<file path="src/rtl/uart_tx_arb_pkg.sv">
// Shared UART constants, arbiter state encoding and small helpers.
// Constant-only package: no latency, no backpressure.
package uart_tx_arb_pkg;

    localparam int   DATA_WIDTH    = 8;
    localparam int   CLK_PERIOD_NS = 8;
    localparam int   CLKS_PER_BIT  = 1085;
    localparam logic START_BIT     = 1'b0;
    localparam logic STOP_BIT      = 1'b1;
    localparam int   ARB_N_REQ     = 4;

    typedef enum logic [1:0] {
        ARB_IDLE    = 2'd0,
        ARB_SEND    = 2'd1,
        ARB_RELEASE = 2'd2,
        ARB_GAP     = 2'd3
    } arb_state_t;

    function automatic int max_int(input int a, input int b);
        return (a > b) ? a : b;
    endfunction

endpackage

</file>
<file path="src/rtl/uart_tx_arb_if.sv">
// Producer-side request/ack bus plus the uart_tx control lines, shared by the arbiter.
// Wires only: no latency; producers hold i_req until o_ack (level handshake).
interface uart_tx_arb_if
    import uart_tx_arb_pkg::*;
#(
    parameter int N_REQ = ARB_N_REQ,
    parameter int DW    = DATA_WIDTH
) ();

    localparam int ID_W = $clog2(N_REQ);

    logic [N_REQ-1:0]    i_req;
    logic [N_REQ*DW-1:0] i_req_byte;
    logic [N_REQ-1:0]    o_ack;
    logic [N_REQ-1:0]    o_done;
    logic                o_err;
    logic                o_busy;
    logic [ID_W-1:0]     o_grant_id;
    logic                o_tx;
    logic [DW-1:0]       o_tx_byte;
    logic                i_tx_d;

    modport master (
        output i_req, i_req_byte, i_tx_d,
        input  o_ack, o_done, o_err, o_busy, o_grant_id, o_tx, o_tx_byte
    );

    modport slave (
        input  i_req, i_req_byte, i_tx_d,
        output o_ack, o_done, o_err, o_busy, o_grant_id, o_tx, o_tx_byte
    );

endinterface

</file>
<file path="src/rtl/uart_tx_arb_rr_pick.sv">
// Rotate-priority encoder: first set req bit at or above ptr, wrapping modulo N_REQ.
// Purely combinational, zero latency; no backpressure.
module rr_pick
    import uart_tx_arb_pkg::*;
#(
    parameter int N_REQ = ARB_N_REQ,
    parameter int ID_W  = $clog2(N_REQ)
) (
    input  logic [N_REQ-1:0] req,
    input  logic [ID_W-1:0]  ptr,
    output logic             valid,
    output logic [ID_W-1:0]  index
);

    // Walk from the farthest offset down so the nearest set bit is written last and wins.
    always_comb begin
        valid = 1'b0;
        index = '0;
        for (int i = N_REQ - 1; i >= 0; i--) begin
            if (req[(int'(ptr) + i) % N_REQ]) begin
                valid = 1'b1;
                index = ID_W'((int'(ptr) + i) % N_REQ);
            end
        end
    end

endmodule

</file>
<file path="src/rtl/uart_tx_arb.sv">
// Round-robin scheduler sharing one uart_tx among N_REQ producers, with idle gap and timeout abort.
// Latency: 1 cycle i_req->o_tx/o_ack and i_tx_d->o_done; requests ignored until the gap expires.
module uart_tx_arb
    import uart_tx_arb_pkg::*;
#(
    parameter int N_REQ          = ARB_N_REQ,
    parameter int GAP_CYCLES     = CLKS_PER_BIT,
    parameter int TIMEOUT_CYCLES = 2 * (DATA_WIDTH + 2) * CLKS_PER_BIT
) (
    input  logic          sysclk,
    input  logic          rst_n,
    uart_tx_arb_if.slave  bus
);

    localparam int ID_W  = $clog2(N_REQ);
    localparam int DW    = DATA_WIDTH;
    localparam int CNT_W = $clog2(max_int(TIMEOUT_CYCLES, GAP_CYCLES) + 1);

    arb_state_t       state;
    logic [ID_W-1:0]  prio_ptr;
    logic [CNT_W-1:0] cnt;
    logic             pick_vld;
    logic [ID_W-1:0]  pick_idx;

    rr_pick #(
        .N_REQ (N_REQ),
        .ID_W  (ID_W)
    ) u_pick (
        .req   (bus.i_req),
        .ptr   (prio_ptr),
        .valid (pick_vld),
        .index (pick_idx)
    );

    always_ff @(posedge sysclk or negedge rst_n) begin
        if (!rst_n) begin
            state          <= ARB_IDLE;
            prio_ptr       <= '0;
            cnt            <= '0;
            bus.o_tx       <= 1'b0;
            bus.o_tx_byte  <= '0;
            bus.o_ack      <= '0;
            bus.o_done     <= '0;
            bus.o_err      <= 1'b0;
            bus.o_busy     <= 1'b0;
            bus.o_grant_id <= '0;
        end else begin
            bus.o_ack  <= '0;
            bus.o_done <= '0;
            bus.o_err  <= 1'b0;
            case (state)
                ARB_IDLE: begin
                    if (pick_vld) begin
                        bus.o_tx_byte       <= bus.i_req_byte[pick_idx*DW +: DW];
                        bus.o_grant_id      <= pick_idx;
                        bus.o_ack[pick_idx] <= 1'b1;
                        bus.o_tx            <= 1'b1;
                        bus.o_busy          <= 1'b1;
                        cnt                 <= '0;
                        prio_ptr            <= (pick_idx == ID_W'(N_REQ - 1)) ? '0 : pick_idx + 1'b1;
                        state               <= ARB_SEND;
                    end
                end
                ARB_SEND: begin
                    // Completion takes precedence over a timeout landing on the same edge.
                    if (bus.i_tx_d) begin
                        bus.o_done[bus.o_grant_id] <= 1'b1;
                        bus.o_tx                   <= 1'b0;
                        state                      <= ARB_RELEASE;
                    end else if (cnt == CNT_W'(TIMEOUT_CYCLES - 1)) begin
                        bus.o_err <= 1'b1;
                        bus.o_tx  <= 1'b0;
                        state     <= ARB_RELEASE;
                    end else begin
                        cnt <= cnt + 1'b1;
                    end
                end
                ARB_RELEASE: begin
                    if (!bus.i_tx_d) begin
                        if (GAP_CYCLES == 0) begin
                            bus.o_busy <= 1'b0;
                            state      <= ARB_IDLE;
                        end else begin
                            cnt   <= CNT_W'(GAP_CYCLES);
                            state <= ARB_GAP;
                        end
                    end
                end
                ARB_GAP: begin
                    if (cnt <= CNT_W'(1)) begin
                        bus.o_busy <= 1'b0;
                        state      <= ARB_IDLE;
                    end else begin
                        cnt <= cnt - 1'b1;
                    end
                end
                default: begin
                    bus.o_busy <= 1'b0;
                    bus.o_tx   <= 1'b0;
                    state      <= ARB_IDLE;
                end
            endcase
        end
    end

endmodule
</file>
<file path="src/flat_wrapper.sv">
// flat-port wrapper written by rule: the top's interface ports become plain ports
module uart_tx_arb_flat import uart_tx_arb_pkg::*;
#(
    parameter int N_REQ          = ARB_N_REQ,
    parameter int GAP_CYCLES     = CLKS_PER_BIT,
    parameter int TIMEOUT_CYCLES = 2 * (DATA_WIDTH + 2) * CLKS_PER_BIT
)
  (sysclk, rst_n, bus_i_req, bus_i_req_byte, bus_i_tx_d, bus_o_ack, bus_o_done, bus_o_err, bus_o_busy, bus_o_grant_id, bus_o_tx, bus_o_tx_byte);
  uart_tx_arb_if #(.N_REQ(N_REQ)) bus_i ();
  input  logic sysclk;
  input  logic rst_n;
  input wire logic [$bits(bus_i.i_req)-1:0] bus_i_req;
  input wire logic [$bits(bus_i.i_req_byte)-1:0] bus_i_req_byte;
  input wire logic [$bits(bus_i.i_tx_d)-1:0] bus_i_tx_d;
  output wire logic [$bits(bus_i.o_ack)-1:0] bus_o_ack;
  output wire logic [$bits(bus_i.o_done)-1:0] bus_o_done;
  output wire logic [$bits(bus_i.o_err)-1:0] bus_o_err;
  output wire logic [$bits(bus_i.o_busy)-1:0] bus_o_busy;
  output wire logic [$bits(bus_i.o_grant_id)-1:0] bus_o_grant_id;
  output wire logic [$bits(bus_i.o_tx)-1:0] bus_o_tx;
  output wire logic [$bits(bus_i.o_tx_byte)-1:0] bus_o_tx_byte;
  assign bus_i.i_req = bus_i_req;
  assign bus_i.i_req_byte = bus_i_req_byte;
  assign bus_i.i_tx_d = bus_i_tx_d;
  assign bus_o_ack = bus_i.o_ack;
  assign bus_o_done = bus_i.o_done;
  assign bus_o_err = bus_i.o_err;
  assign bus_o_busy = bus_i.o_busy;
  assign bus_o_grant_id = bus_i.o_grant_id;
  assign bus_o_tx = bus_i.o_tx;
  assign bus_o_tx_byte = bus_i.o_tx_byte;
  uart_tx_arb #(.N_REQ(N_REQ), .GAP_CYCLES(GAP_CYCLES), .TIMEOUT_CYCLES(TIMEOUT_CYCLES)) u_core (.sysclk(sysclk), .rst_n(rst_n), .bus(bus_i));
endmodule
</file>
<file path="config.mk">
export PLATFORM = asap7
export DESIGN_NAME = uart_tx_arb_flat
export DESIGN_NICKNAME = d
export VERILOG_FILES = /design/src/rtl/uart_tx_arb_pkg.sv /design/src/rtl/uart_tx_arb_if.sv /design/src/rtl/uart_tx_arb_rr_pick.sv /design/src/rtl/uart_tx_arb.sv /design/src/flat_wrapper.sv
export SDC_FILE = /design/constraint.sdc
export NUM_CORES = 1
export LEC_CHECK = 0
export BUFFER_PORTS_ARGS = -buffer_cell BUFx2_ASAP7_75t_R
export CORE_ASPECT_RATIO = 1.5
export CORE_MARGIN = 1.5
export CORE_UTILIZATION = 35
export CORNER = TC
export DETAILED_ROUTE_END_ITERATION = 10
export SYNTH_ARGS = -nofsm -noshare
export SYNTH_HDL_FRONTEND = slang
export SYNTH_SLANG_ARGS = --single-unit
</file>
<file path="constraint.sdc">
# times in ps, capacitances in fF
create_clock -name sysclk -period 705 [get_ports sysclk]
set_clock_uncertainty 5 [all_clocks]
set_input_delay 141 -clock sysclk [delete_from_list [all_inputs] [get_ports sysclk]]
set_output_delay 141 -clock sysclk [all_outputs]
set_load 1 [all_outputs]
</file>
<file path="asap7_excerpts/config.mk">
# From asap7/config.mk (excerpt)
# The design's config.mk overrides what is set with ?=.
export DONT_USE_CELLS          = *x1p*_ASAP7* *xp*_ASAP7*
export DONT_USE_CELLS          += SDF* ICG*
export PLACE_DENSITY ?= 0.60
export MIN_ROUTING_LAYER       ?= M2
export MIN_CLK_ROUTING_LAYER   ?= M4
export MAX_ROUTING_LAYER       ?= M7
</file>
<file path="asap7_excerpts/tech.lef">
# From asap7/lef/asap7_tech_1x_201209.lef (excerpt)
LAYER M2
  TYPE ROUTING ;
  DIRECTION HORIZONTAL ;
  WIDTH 0.018 ;
  PITCH 0.045 0.036 ;
END M2
LAYER M3
  TYPE ROUTING ;
  DIRECTION VERTICAL ;
  PITCH 0.036 ;
  WIDTH 0.018 ;
END M3
LAYER M4
  TYPE ROUTING ;
  DIRECTION HORIZONTAL ;
  PITCH 0.048 ;
  WIDTH 0.024 ;
END M4
LAYER M5
  TYPE ROUTING ;
  DIRECTION VERTICAL ;
  PITCH 0.048 ;
  WIDTH 0.024 ;
END M5
LAYER M6
  TYPE ROUTING ;
  DIRECTION HORIZONTAL ;
  PITCH 0.064 ;
  WIDTH 0.032 ;
END M6
LAYER M7
  TYPE ROUTING ;
  DIRECTION VERTICAL ;
  PITCH 0.064 ;
  WIDTH 0.032 ;
  TYPE ROUTING ;
  DIRECTION VERTICAL ;
END M7
# From asap7/lef/asap7sc7p5t_28_R_1x_220121a.lef (excerpt)
SITE asap7sc7p5t
  CLASS CORE ;
  SIZE 0.054 BY 0.270 ;
END asap7sc7p5t
</file>
<file path="asap7_excerpts/setRC.tcl">
# From asap7/setRC.tcl (excerpt)
# kohm/um and fF/um, for estimates until the routed wires are extracted.
set_layer_rc -layer M2 -resistance 4.62311E-02 -capacitance 1.84542E-01
set_layer_rc -layer M3 -resistance 3.63251E-02 -capacitance 1.53955E-01
set_layer_rc -layer M4 -resistance 2.03083E-02 -capacitance 1.89434E-01
set_layer_rc -layer M5 -resistance 1.93005E-02 -capacitance 1.71593E-01
set_layer_rc -layer M6 -resistance 1.18619E-02 -capacitance 1.76146E-01
set_layer_rc -layer M7 -resistance 1.25311E-02 -capacitance 1.47030E-01
set_wire_rc -signal -resistance 3.23151E-02 -capacitance 1.73323E-01
set_wire_rc -clock -resistance 5.13971E-02 -capacitance 1.44549E-01
</file>
<file path="asap7_excerpts/cells.lib">
/* Excerpt of the cell library that the flow read, with its values unchanged. Cells: for some kinds
   of gate, the type with the most total area after synthesis (run 1). Some cells of the worst setup
   path after synthesis (run 1) are included. Delay tables are given for some arcs of that path, cut
   to the rows and columns near its slews and loads. Where several tables fit an arc's edges, the
   slowest sets its delay; tables that set no delay on this path are left out. Units and nominal
   conditions, the same in each file, are given once. Other cells, attributes and tables are
   omitted. */
/* asap7/lib/NLDM/asap7sc7p5t_AO_RVT_TT_nldm_211120.lib.gz */
library (asap7sc7p5t_AO_RVT_TT_nldm_211120) {
  delay_model : table_lookup;
  capacitive_load_unit (1,ff);
  leakage_power_unit : "1pW";
  time_unit : "1ps";
  voltage_unit : "1V";
  input_threshold_pct_fall : 50;
  input_threshold_pct_rise : 50;
  nom_temperature : 25;
  nom_voltage : 0.7;
  output_threshold_pct_fall : 50;
  output_threshold_pct_rise : 50;
  slew_lower_threshold_pct_fall : 10;
  slew_lower_threshold_pct_rise : 10;
  slew_upper_threshold_pct_fall : 90;
  slew_upper_threshold_pct_rise : 90;
  operating_conditions (PVT_0P7V_25C) {
    process : 1;
    temperature : 25;
    voltage : 0.7;
  }
  lu_table_template (delay_template_7x7_x1) {
    variable_1 : input_net_transition;
    variable_2 : total_output_net_capacitance;
  }
  cell (AO211x2_ASAP7_75t_R) {
    area : 0.23328;
    pin (Y) {
      direction : output;
      function : "(A1 * A2) + (B) + (C)";
      max_capacitance : 92.16;
      timing () {
        related_pin : "B";
        timing_sense : positive_unate;
        timing_type : combinational;
        when : "(A1 * !A2 * !C)";
        cell_rise (delay_template_7x7_x1) {
          index_1 ("20, 40");
          index_2 ("1.44, 2.88");
          values ( \
            "27.9248, 31.5754", \
            "34.3342, 37.9832" \
          );
        }
      }
    }
    pin (A1) {
      direction : input;
      capacitance : 0.904652;
    }
    pin (A2) {
      direction : input;
      capacitance : 0.85239;
    }
    pin (B) {
      direction : input;
      capacitance : 0.820134;
    }
    pin (C) {
      direction : input;
      capacitance : 0.859869;
    }
  }
  cell (AO21x1_ASAP7_75t_R) {
    area : 0.08748;
    leakage_power () {
      value : 121.333;
    }
    pin (Y) {
      direction : output;
      function : "(A1 * A2) + (B)";
      max_capacitance : 46.08;
    }
    pin (A1) {
      direction : input;
      capacitance : 0.556025;
    }
    pin (A2) {
      direction : input;
      capacitance : 0.57002;
    }
    pin (B) {
      direction : input;
      capacitance : 0.570737;
    }
  }
  cell (AO221x1_ASAP7_75t_R) {
    area : 0.1458;
    pin (Y) {
      direction : output;
      function : "(A1 * A2) + (B1 * B2) + (C)";
      max_capacitance : 46.08;
      timing () {
        related_pin : "C";
        timing_sense : positive_unate;
        timing_type : combinational;
        when : "(A1 * !A2 * !B1 * !B2)";
        cell_rise (delay_template_7x7_x1) {
          index_1 ("40, 80");
          index_2 ("0.72, 1.44, 2.88");
          values ( \
            "28.5142, 31.8007, 37.8167", \
            "36.2168, 39.6353, 45.7017" \
          );
        }
      }
    }
    pin (A1) {
      direction : input;
      capacitance : 0.47191;
    }
    pin (A2) {
      direction : input;
      capacitance : 0.437606;
    }
    pin (B1) {
      direction : input;
      capacitance : 0.517836;
    }
    pin (B2) {
      direction : input;
      capacitance : 0.484954;
    }
    pin (C) {
      direction : input;
      capacitance : 0.481658;
    }
  }
}
/* asap7/lib/NLDM/asap7sc7p5t_INVBUF_RVT_TT_nldm_220122.lib.gz */
library (asap7sc7p5t_INVBUF_RVT_TT_nldm_211120) {
  lu_table_template (delay_template_7x7_x1) {
    variable_1 : input_net_transition;
    variable_2 : total_output_net_capacitance;
  }
  cell (BUFx2_ASAP7_75t_R) {
    area : 0.0729;
    pin (Y) {
      direction : output;
      function : "A";
      max_capacitance : 92.16;
      timing () {
        related_pin : "A";
        timing_sense : positive_unate;
        timing_type : combinational;
        cell_rise (delay_template_7x7_x1) {
          index_1 ("10, 20, 40");
          index_2 ("2.88, 5.76, 11.52");
          values ( \
            "22.2233, 28.3809, 39.8884", \
            "25.515, 31.5351, 43.0399", \
            "31.04, 37.1229, 48.6769" \
          );
        }
      }
    }
    pin (A) {
      direction : input;
      capacitance : 0.534279;
    }
  }
  cell (INVx1_ASAP7_75t_R) {
    area : 0.04374;
    leakage_power () {
      value : 51.1588;
    }
    pin (Y) {
      direction : output;
      function : "!A";
      max_capacitance : 46.08;
    }
    pin (A) {
      direction : input;
      capacitance : 0.619928;
    }
  }
}
/* asap7/lib/NLDM/asap7sc7p5t_OA_RVT_TT_nldm_211120.lib.gz */
library (asap7sc7p5t_OA_RVT_TT_nldm_211120) {
  lu_table_template (delay_template_7x7_x1) {
    variable_1 : input_net_transition;
    variable_2 : total_output_net_capacitance;
  }
  cell (OA211x2_ASAP7_75t_R) {
    area : 0.11664;
    pin (Y) {
      direction : output;
      function : "(A1 * B * C) + (A2 * B * C)";
      max_capacitance : 92.16;
      timing () {
        related_pin : "C";
        timing_sense : positive_unate;
        timing_type : combinational;
        when : "(A1 * !A2 * B)";
        cell_rise (delay_template_7x7_x1) {
          index_1 ("5, 10");
          index_2 ("1.44, 2.88");
          values ( \
            "27.2437, 31.3882", \
            "28.2983, 32.4518" \
          );
        }
      }
    }
    pin (A1) {
      direction : input;
      capacitance : 0.488092;
    }
    pin (A2) {
      direction : input;
      capacitance : 0.516908;
    }
    pin (B) {
      direction : input;
      capacitance : 0.393812;
    }
    pin (C) {
      direction : input;
      capacitance : 0.404454;
    }
  }
  cell (OA21x2_ASAP7_75t_R) {
    area : 0.10206;
    leakage_power () {
      value : 177.822;
    }
    pin (Y) {
      direction : output;
      function : "(A1 * B) + (A2 * B)";
      max_capacitance : 92.16;
    }
    pin (A1) {
      direction : input;
      capacitance : 0.554684;
    }
    pin (A2) {
      direction : input;
      capacitance : 0.584891;
    }
    pin (B) {
      direction : input;
      capacitance : 0.572654;
    }
  }
}
/* asap7/lib/NLDM/asap7sc7p5t_SEQ_RVT_TT_nldm_220123.lib */
library (asap7sc7p5t_SEQ_RVT_TT_nldm_220123) {
  cell (DFFASRHQNx1_ASAP7_75t_R) {
    area : 0.37908;
    leakage_power () {
      value : 288.555;
    }
    pin (QN) {
      direction : output;
      function : "IQN";
      max_capacitance : 46.08;
    }
    pin (CLK) {
      direction : input;
      capacitance : 0.462899;
    }
    pin (D) {
      direction : input;
      capacitance : 0.561679;
    }
    pin (RESETN) {
      direction : input;
      capacitance : 0.73979;
    }
    pin (SETN) {
      direction : input;
      capacitance : 1.07945;
    }
    ff (IQN,IQNN) {
      clear : "!SETN";
      clocked_on : "CLK";
      next_state : "!D";
      preset : "!RESETN";
    }
  }
}
/* asap7/lib/NLDM/asap7sc7p5t_SIMPLE_RVT_TT_nldm_211120.lib.gz */
library (asap7sc7p5t_SIMPLE_RVT_TT_nldm_211120) {
  lu_table_template (delay_template_7x7_x1) {
    variable_1 : input_net_transition;
    variable_2 : total_output_net_capacitance;
  }
  cell (NAND2x1_ASAP7_75t_R) {
    area : 0.08748;
    leakage_power () {
      value : 91.2355;
    }
    pin (Y) {
      direction : output;
      function : "(!A) + (!B)";
      max_capacitance : 46.08;
    }
    pin (A) {
      direction : input;
      capacitance : 0.990183;
    }
    pin (B) {
      direction : input;
      capacitance : 0.990331;
    }
  }
  cell (NAND3x1_ASAP7_75t_R) {
    area : 0.16038;
    pin (Y) {
      direction : output;
      function : "(!A) + (!B) + (!C)";
      max_capacitance : 46.08;
      timing () {
        related_pin : "C";
        timing_sense : negative_unate;
        timing_type : combinational;
        cell_rise (delay_template_7x7_x1) {
          index_1 ("20, 40");
          index_2 ("2.88, 5.76, 11.52");
          values ( \
            "28.6298, 40.2917, 63.1723", \
            "36.1532, 47.869, 70.7125" \
          );
        }
      }
    }
    pin (A) {
      direction : input;
      capacitance : 1.29358;
    }
    pin (B) {
      direction : input;
      capacitance : 1.26033;
    }
    pin (C) {
      direction : input;
      capacitance : 1.208;
    }
  }
  cell (OR4x1_ASAP7_75t_R) {
    area : 0.10206;
    pin (Y) {
      direction : output;
      function : "(A) + (B) + (C) + (D)";
      max_capacitance : 46.08;
      timing () {
        related_pin : "D";
        timing_sense : positive_unate;
        timing_type : combinational;
        cell_fall (delay_template_7x7_x1) {
          index_1 ("5, 10, 20");
          index_2 ("2.88, 5.76");
          values ( \
            "47.3437, 58.3922", \
            "48.3407, 59.393", \
            "50.2253, 61.2706" \
          );
        }
      }
    }
    pin (A) {
      direction : input;
      capacitance : 0.596175;
    }
    pin (B) {
      direction : input;
      capacitance : 0.551855;
    }
    pin (C) {
      direction : input;
      capacitance : 0.547777;
    }
    pin (D) {
      direction : input;
      capacitance : 0.567232;
    }
  }
}
</file>
**Use of the excerpt's cells after synthesis (run 1)**

Instances and area:

| cell | number | area (um^2) |
|---|---|---|
| DFFASRHQNx1 | 40 | 15.163 |
| OA21x2 | 27 | 2.756 |
| AO21x1 | 23 | 2.012 |
| AO211x2 | 8 | 1.866 |
| INVx1 | 41 | 1.793 |
| NAND2x1 | 20 | 1.750 |
| OA211x2 | 15 | 1.750 |
| BUFx2 | 12 | 0.875 |
| AO221x1 | 4 | 0.583 |
| OR4x1 | 3 | 0.306 |
| NAND3x1 | 1 | 0.160 |
| other types (27) | 122 | 12.889 |
| all cells | 316 | 41.903 |

**Slew, load and delay along the worst setup path after synthesis (run 1)**

No wires, ideal clock.

- Kind: input to register
- Input arrival: 141.0 ps

Arc by arc:

| cell | arc | edges | input transition (ps) | load (fF) | arc delay (ps) | output arrival (ps) |
|---|---|---|---|---|---|---|
| OR4x1 | D -> Y | fall -> fall | 0.0 | 3.49 | 48.7 | 189.7 |
| NAND3x1 | C -> Y | fall -> rise | 32.7 | 4.96 | 41.9 | 231.6 |
| AO221x1 | C -> Y | rise -> rise | 58.4 | 0.53 | 31.2 | 262.8 |
| BUFx2 | A -> Y | rise -> rise | 12.4 | 7.47 | 32.5 | 295.3 |
| AO211x2 | B -> Y | rise -> rise | 36.3 | 0.40 | 30.5 | 325.8 |
| OA211x2 | C -> Y | rise -> rise | 9.1 | 0.56 | 25.6 | 351.4 |

- Data arrival time: 351.4 ps
- Data required time: 679.8 ps
- Slack: 328.4 ps

==> results of run 1 <==
## metrics by stage
stage	hold slack, ps	utilization	setup WS (ps)	cell area (um2)	cells
detailed placement	55.5	0.411	214	48.5	487
global route	56.1	0.418	212	49.3	495
floorplan	50.1	-	328	43.6	355
CTS	54.5	0.418	233	49.3	495
global placement	55.5	0.411	222	48.5	487
finish	52.9	0.418	227	49.3	495
## state kept, by name, summed over array words and instances (netlist names)
| name | count |
|---|---|
| u_core.cnt | 15 |
| u_core.bus.o_done | 4 |
| u_core.bus.o_tx | 1 |
| u_core.bus.o_err | 1 |
| u_core.state | 2 |
| u_core.bus.o_busy | 1 |
| u_core.bus.o_ack | 4 |
| u_core.prio_ptr | 2 |
| u_core.bus.o_tx_byte | 8 |
| u_core.bus.o_grant_id | 2 |
## metal layers
metal  vias up  GRT usage  wire length, um  part of all wire
M1        1243          -                -                 -
M2        1813      0.114              319              0.35
M3         161      0.124              479              0.53
M4          24     0.0278               90             0.099
M5           0     0.0137               21             0.023
M6           0          0                0                 0
M7           -          0                0                 0
## area by class of cell
class	instances	area [um2]
sequential	40	15.2
clock buffer	5	0.510
inverter	43	1.91
multi-input combinational	207	22.5
tie	40	1.75
fill	607	68.6
tap	98	2.86
timing repair buffer	59	4.30
clock inverter	3	0.277
## kinds of logic after synthesis
group,count (synthesis),synth area share
simple gates,98,0.223
other cells,1,0.00104
compound gates,106,0.302
flops,40,0.362
xor+xnor,3,0.0115
buf+inv,68,0.101
## cells in the final DEF, fill, tap and decap left out, types with 2 or more instances in the layout
cell | Yosys | final
BUFx2 | 12 | 59
INVx1 | 41 | 41
DFFASRHQNx1 | 40 | 40
TIEHIx1 | 1 | 40
OA21x2 | 27 | 27
AO21x1 | 23 | 23
NAND2x1 | 20 | 20
OR3x1 | 18 | 18
OA211x2 | 15 | 15
AND2x2 | 11 | 11
AND4x1 | 11 | 11
AND3x1 | 10 | 10
AOI21x1 | 10 | 10
AO211x2 | 8 | 8
NOR2x1 | 7 | 7
AND5x1 | 5 | 5
OAI21x1 | 5 | 5
BUFx4 | 0 | 5
AO221x1 | 4 | 4
OR4x2 | 4 | 4
OAI22x1 | 4 | 4
AO22x1 | 3 | 3
OR4x1 | 3 | 3
AO32x1 | 3 | 3
INVx2 | 2 | 2
NOR3x1 | 2 | 2
OR3x2 | 2 | 2
OR2x2 | 2 | 2
XNOR2x2 | 2 | 2
AO221x2 | 2 | 2
## critical path, delay by kind of cell (launching register included)
kind | cells | cell delay [ps]
AND/OR/NAND/NOR | 4 | 216
flip-flops | 1 | 123
AO/OA/AOI/OAI | 2 | 59
buffers and inverters | 1 | 51
## power by group
group | internal (mW) | switching, mW | leakage [nW] | total (mW)
Sequential | 0.0713 | 0.0274 | 6.83 | 0.0988
Clock | 0.0152 | 0.0254 | 0.929 | 0.0406
Combinational | 0.0476 | 0.0373 | 28.7 | 0.0850
## worst paths after layout
| path | startpoint | to | slack [ps] |
|---|---|---|---|
| max in group asynchronous | rst_n | u_core.cnt[9]$_DFFE_PN0P_ | 547 |
| setup / recovery | u_core.state[1]$_DFFE_PN0P_ | u_core.cnt[13]$_DFFE_PN0P_ | 227 |
| min in group asynchronous | rst_n | u_core.cnt[2]$_DFFE_PN0P_ | 102 |
| setup reg to reg | u_core.state[1]$_DFFE_PN0P_ | u_core.cnt[13]$_DFFE_PN0P_ | 227 |
| hold / removal | u_core.bus.o_busy$_DFFE_PN0P_ | u_core.bus.o_busy$_DFFE_PN0P_ | 53 |
| hold reg to reg | u_core.bus.o_busy$_DFFE_PN0P_ | u_core.bus.o_busy$_DFFE_PN0P_ | 53 |
==> out/results.tsv, run 1 <==
metric	value	unit
status	complete, no violations	
viasPerCell	6.55	
peakVddDrop	1.24	mV
root_buffer	BUFx4	
ctsHoldBuffers	0	
finalMaxSlewViolations	0	
whs_path_depth	1	
setup_viol	0	
rsz0062_at_grt	false	
cpPeakStageDelay	123	ps
htree_levels	2	
setup-tns-final	0	ps
grt.overflow.total	0	
coreArea	118	um2
drive_above_1_share	0.365	
cts_resized	0	
io_pins	60	
via_count	3241	
n_antenna_cell	0	
clkSlewWorstSetupHoldPaths	27	ps
seq_area_frac_synth	0.362	
insertion_delay	58	ps
nets	435	
crit_path_max_fanout	17	
drtAntennaViolNets	0	
min_path_type	flip-flop to flip-flop	
final.period_utilization	0.678	
clockBufferDepth	2	
fp.dieH	16.4	um
die_x	11.9	um
synth.distinct_cells	38	
min_period	478	ps
cts_sinks	40	
p_leak	36.5	nW
drt_wl_total	911	um
hold_viol	0	
yosysMostFrequentCell	INVx1	
die_area	196	um2
numCtsBuffers	5	
groute.usage.overall	0.0577	
yosysTopAreaCell	DFFASRHQNx1	
slew_headroom	0.408	
first_pass_iters	4	
areaGrowthSynthToFinish	17.5	%
r2r_cells	7	
drt_iter0_drc	110	
grt_pass1_vias	3011	
cap_violations	0	
synthCells	316	
grt_max_degree	41	
ys_top_cells_by_count	INVx1, DFFASRHQNx1, OA21x2, AO21x1, NAND2x1	
crit_path_top_delay_cell	DFFASRHQNx1	
cp.required	742	ps
rows	49	
end_kind	flip-flop	
synth_top_area_share	0.362	
ys_async_sr_fraction	1.00	
remaining_drc_errors	0	
synth_flop_cell	DFFASRHQNx1	
critPathKind	flip-flop to flip-flop	
worstPathArrival	515	ps
synth_area_leaders	DFFASRHQNx1, OA21x2, AO21x1	
io_buffers	59	
ys_warn_count	1	
routabilityCongestion	0.561	
cp_cell_sequence	NOR2x1 -> AND4x1 -> AO32x1 -> OR3x2 -> INVx2 -> AND5x1 -> AO221x2	
synth_area	41.9	um2
wl_per_cell	1.84	um
power_density	4560	mW/mm2
synth-seq-cells	40	
cts_tree	built	
max_freq	2.09	GHz
initial_core_util	0.355	
hpwl	693	um
grt_pass1_wl	1480	um
worst_setup_path_start_kind	flip-flop	
fin_total_pwr	0.224	mW
cts_setup_buffers	0	
synth_area_per_cell	0.133	um2
tightest_slew	189	ps
Power figures use the tool's default switching activity.
==> run 2: changes to the inputs <==
--- a/config.mk
+++ b/config.mk
@@ -5,6 +5,7 @@
 export SDC_FILE = /design/constraint.sdc
 export NUM_CORES = 1
 export LEC_CHECK = 0
+export ABC_AREA = 1
 export BUFFER_PORTS_ARGS = -buffer_cell BUFx2_ASAP7_75t_R
 export CORE_ASPECT_RATIO = 1.5
 export CORE_MARGIN = 1.5
==> constraint.sdc (replaced) <==
# times in ps, capacitances in fF
create_clock -name sysclk -period 440 [get_ports sysclk]
set_clock_uncertainty 5 [all_clocks]
set_input_delay 88 -clock sysclk [delete_from_list [all_inputs] [get_ports sysclk]]
set_output_delay 88 -clock sysclk [all_outputs]
set_load 1 [all_outputs]
==> out/results.tsv, run 2 <==
metric	value	unit	change
status	complete, no violations		
worstPathArrival	415	ps	-100 ps
grt_pass1_vias	3582		+19%
groute.usage.overall	0.0591		+0.00145
synth_area_per_cell	0.119	um2	-10%
hold_viol	0		unchanged
cts_tree	built		
ctsHoldBuffers	0		unchanged
clockBufferDepth	2		unchanged
worstReg2RegEnd	u_core.cnt[7]$_DFFE_PN0P_		
ys_async_sr_fraction	1.00		unchanged
drt_wl_total	1040	um	+14%
rr_startpoint	u_core.prio_ptr[0]$_DFFE_PN0P_		
cp.required	473	ps	-269 ps
end_kind	flip-flop		
min_period	382	ps	-96.0 ps
synth_flop_cell	DFFASRHQNx1		
grt_max_degree	41		unchanged
die_area	223	um2	+14%
routabilityCongestion	0.561		about the same
crit_family	compound AO/OA/AOI/OAI gates		
grt.overflow.total	0		unchanged
drt_iter0_drc	103		-6.4%
finalMaxSlewViolations	0		unchanged
die_x	12.7	um	+6.4%
power_density	14400	mW/mm2	+220%
drive_above_1_share	0.256		-0.109
largest_register_ff_count	15		unchanged
max_freq	2.62	GHz	+25%
ys_top_cells_by_count	INVx1, AOI21x1, NOR2x1, DFFASRHQNx1, NAND2x1		
cp_cell_sequence	BUFx3 -> NAND2x1 -> NAND2x1 -> AND2x4 -> AND3x1 -> AO21x2 -> OAI21x1 -> BUFx6f -> NAND2x2 -> OAI21x1		
cts_sinks	40		unchanged
tightest_slew	188	ps	-1.60 ps
critPathKind	flip-flop to flip-flop		
n_fill_cell	764		+26%
numCtsBuffers	5		unchanged
viasPerCell	5.86		-10%
crit_path_max_fanout	17		unchanged
clkSlewWorstSetupHoldPaths	25	ps	-2 ps
seq_area_frac_synth	0.307		-0.0548
synth_area	49.4	um2	+18%
insertion_delay	57	ps	about the same
synth.distinct_cells	32		-16%
first_pass_iters	4		unchanged
final_cell_mix	INVx1, BUFx2, AOI21x1, NOR2x1		
final_common_cell	INVx1		
synthCells	415		+31%
initial_core_util	0.357		+0.00154
setup-tns-final	0	ps	unchanged
nets	558		+28%
via_count	3670		+13%
layout.cells.non_filler	626		+26%
root_buffer	BUFx4		
final.period_utilization	0.868		+0.190
hpwl	883	um	+27%
io_buffers	59		unchanged
cpPeakStageDelay	71	ps	-52 ps
coreArea	138	um2	+17%
ys_warn_count	1		unchanged
p_leak	41.6	nW	+14%
place_inst	618		+27%
cts_setup_buffers	0		unchanged
crit_buf_inv	2		+1
io_pins	60		unchanged
rows	53		+8.2%
htree_levels	2		unchanged
drtAntennaViolNets	0		unchanged
peakVddDrop	4.43	mV	+260%
yosysTopAreaCell	DFFASRHQNx1		
remaining_drc_errors	0		unchanged
r2r_cells	10		+3
yosysMostFrequentCell	INVx1		
cts_resized	0		unchanged
cap_violations	0		unchanged
wl_per_cell	1.67	um	-9.5%
grt_pass1_wl	1720	um	+17%
fp.dieH	17.5	um	+7.0%
rsz0062_at_grt	false		
worst_setup_path_start_kind	flip-flop		
crit_path_top_delay_cell	DFFASRHQNx1		
min_path_type	primary input to async pin		
synth_top_area_share	0.307		-0.0548
r2r_slack	58	ps	-169 ps
synth_area_leaders	DFFASRHQNx1, AOI21x1, OAI21x1		
largest-register	u_core.cnt		
slew_headroom	0.413		+0.00500
n_antenna_cell	0		unchanged
synth-seq-cells	40		unchanged
setup_viol	0		unchanged
areaGrowthSynthToFinish	19.0	%	
largest_registers	u_core.cnt (15), u_core.bus.o_tx_byte (8)		
[run 2: routing by layer]
metal  global-route usage  routed length [um]  vias up
M1                      -                   -     1487
M5                 0.0178                  35        0
M4                 0.0224                  76       30
M6                      0                   0        0
M3                  0.138                 583      155
M7                      0                   0        -
M2                  0.106                 347     1998
[run 2: cells by family (layout without fill, tap and decap cells)]
kind of cell | Yosys count | in the layout | synth area share
AND/OR/NAND/NOR | 152 | 152 | 0.289
AO/OA/AOI/OAI | 118 | 118 | 0.263
buffers and inverters | 93 | 159 | 0.104
flip-flops | 40 | 40 | 0.307
XOR/XNOR | 11 | 11 | 0.0360
other | 1 | 40 | 0.000886
[run 2: worst max-delay path by stage]
| stage | startpoint | end | slack [ps] | depth (start not counted) |
|---|---|---|---|---|
| global placement | bus_i_req[0] | u_core.cnt[8]$_DFFE_PN0P_ | 51 | 11 |
| CTS | u_core.prio_ptr[0]$_DFFE_PN0P_ | u_core.cnt[7]$_DFFE_PN0P_ | 60 | 10 |
| detailed placement | bus_i_req[0] | u_core.cnt[9]$_DFFE_PN0P_ | 47 | 11 |
| floorplan | u_core.prio_ptr[0]$_DFFE_PN0P_ | u_core.cnt[4]$_DFFE_PN0P_ | 99 | 12 |
| global route | u_core.prio_ptr[0]$_DFFE_PN0P_ | u_core.cnt[9]$_DFFE_PN0P_ | 45 | 10 |
| finish | u_core.prio_ptr[0]$_DFFE_PN0P_ | u_core.cnt[7]$_DFFE_PN0P_ | 58 | 10 |
[run 2: power breakdown]
part           switching, mW  internal [mW]  leakage [nW]
Clock                 0.0364         0.0265         0.861
Sequential            0.0414          0.148          6.45
Combinational          0.359          0.234          34.3
[run 2: area by class of cell]
| type | instances | area, um2 | share of cell area |
|---|---|---|---|
| clock buffers | 7 | 0.656 | 0.0112 |
| repair buffers | 71 | 5.41 | 0.0920 |
| clock inverters | 1 | 0.102 | 0.00174 |
| flip-flops and latches | 40 | 15.2 | 0.258 |
| well taps | 106 | 3.09 | 0.0526 |
| multi-input cells | 281 | 29.1 | 0.494 |
| tie cells | 40 | 1.75 | 0.0298 |
| inverters | 80 | 3.56 | 0.0605 |
[run 2: stage by stage]
| stage | area, um2 | utilization | power [mW] | worst slack [ps] | hold WS, ps |
|---|---|---|---|---|---|
| detailed placement | 58.0 | 0.420 | 0.788 | 46.8 | 58.3 |
| global route | 58.8 | 0.425 | 0.888 | 45.2 | 55.1 |
| global placement | 58.0 | 0.420 | 0.785 | 51.4 | 57.9 |
| floorplan | 51.1 | - | 0.719 | 99.1 | 54.8 |
| CTS | 58.8 | 0.425 | 0.851 | 60.0 | 55.5 |
| finish | 58.8 | 0.425 | 0.845 | 58.0 | 52.5 |
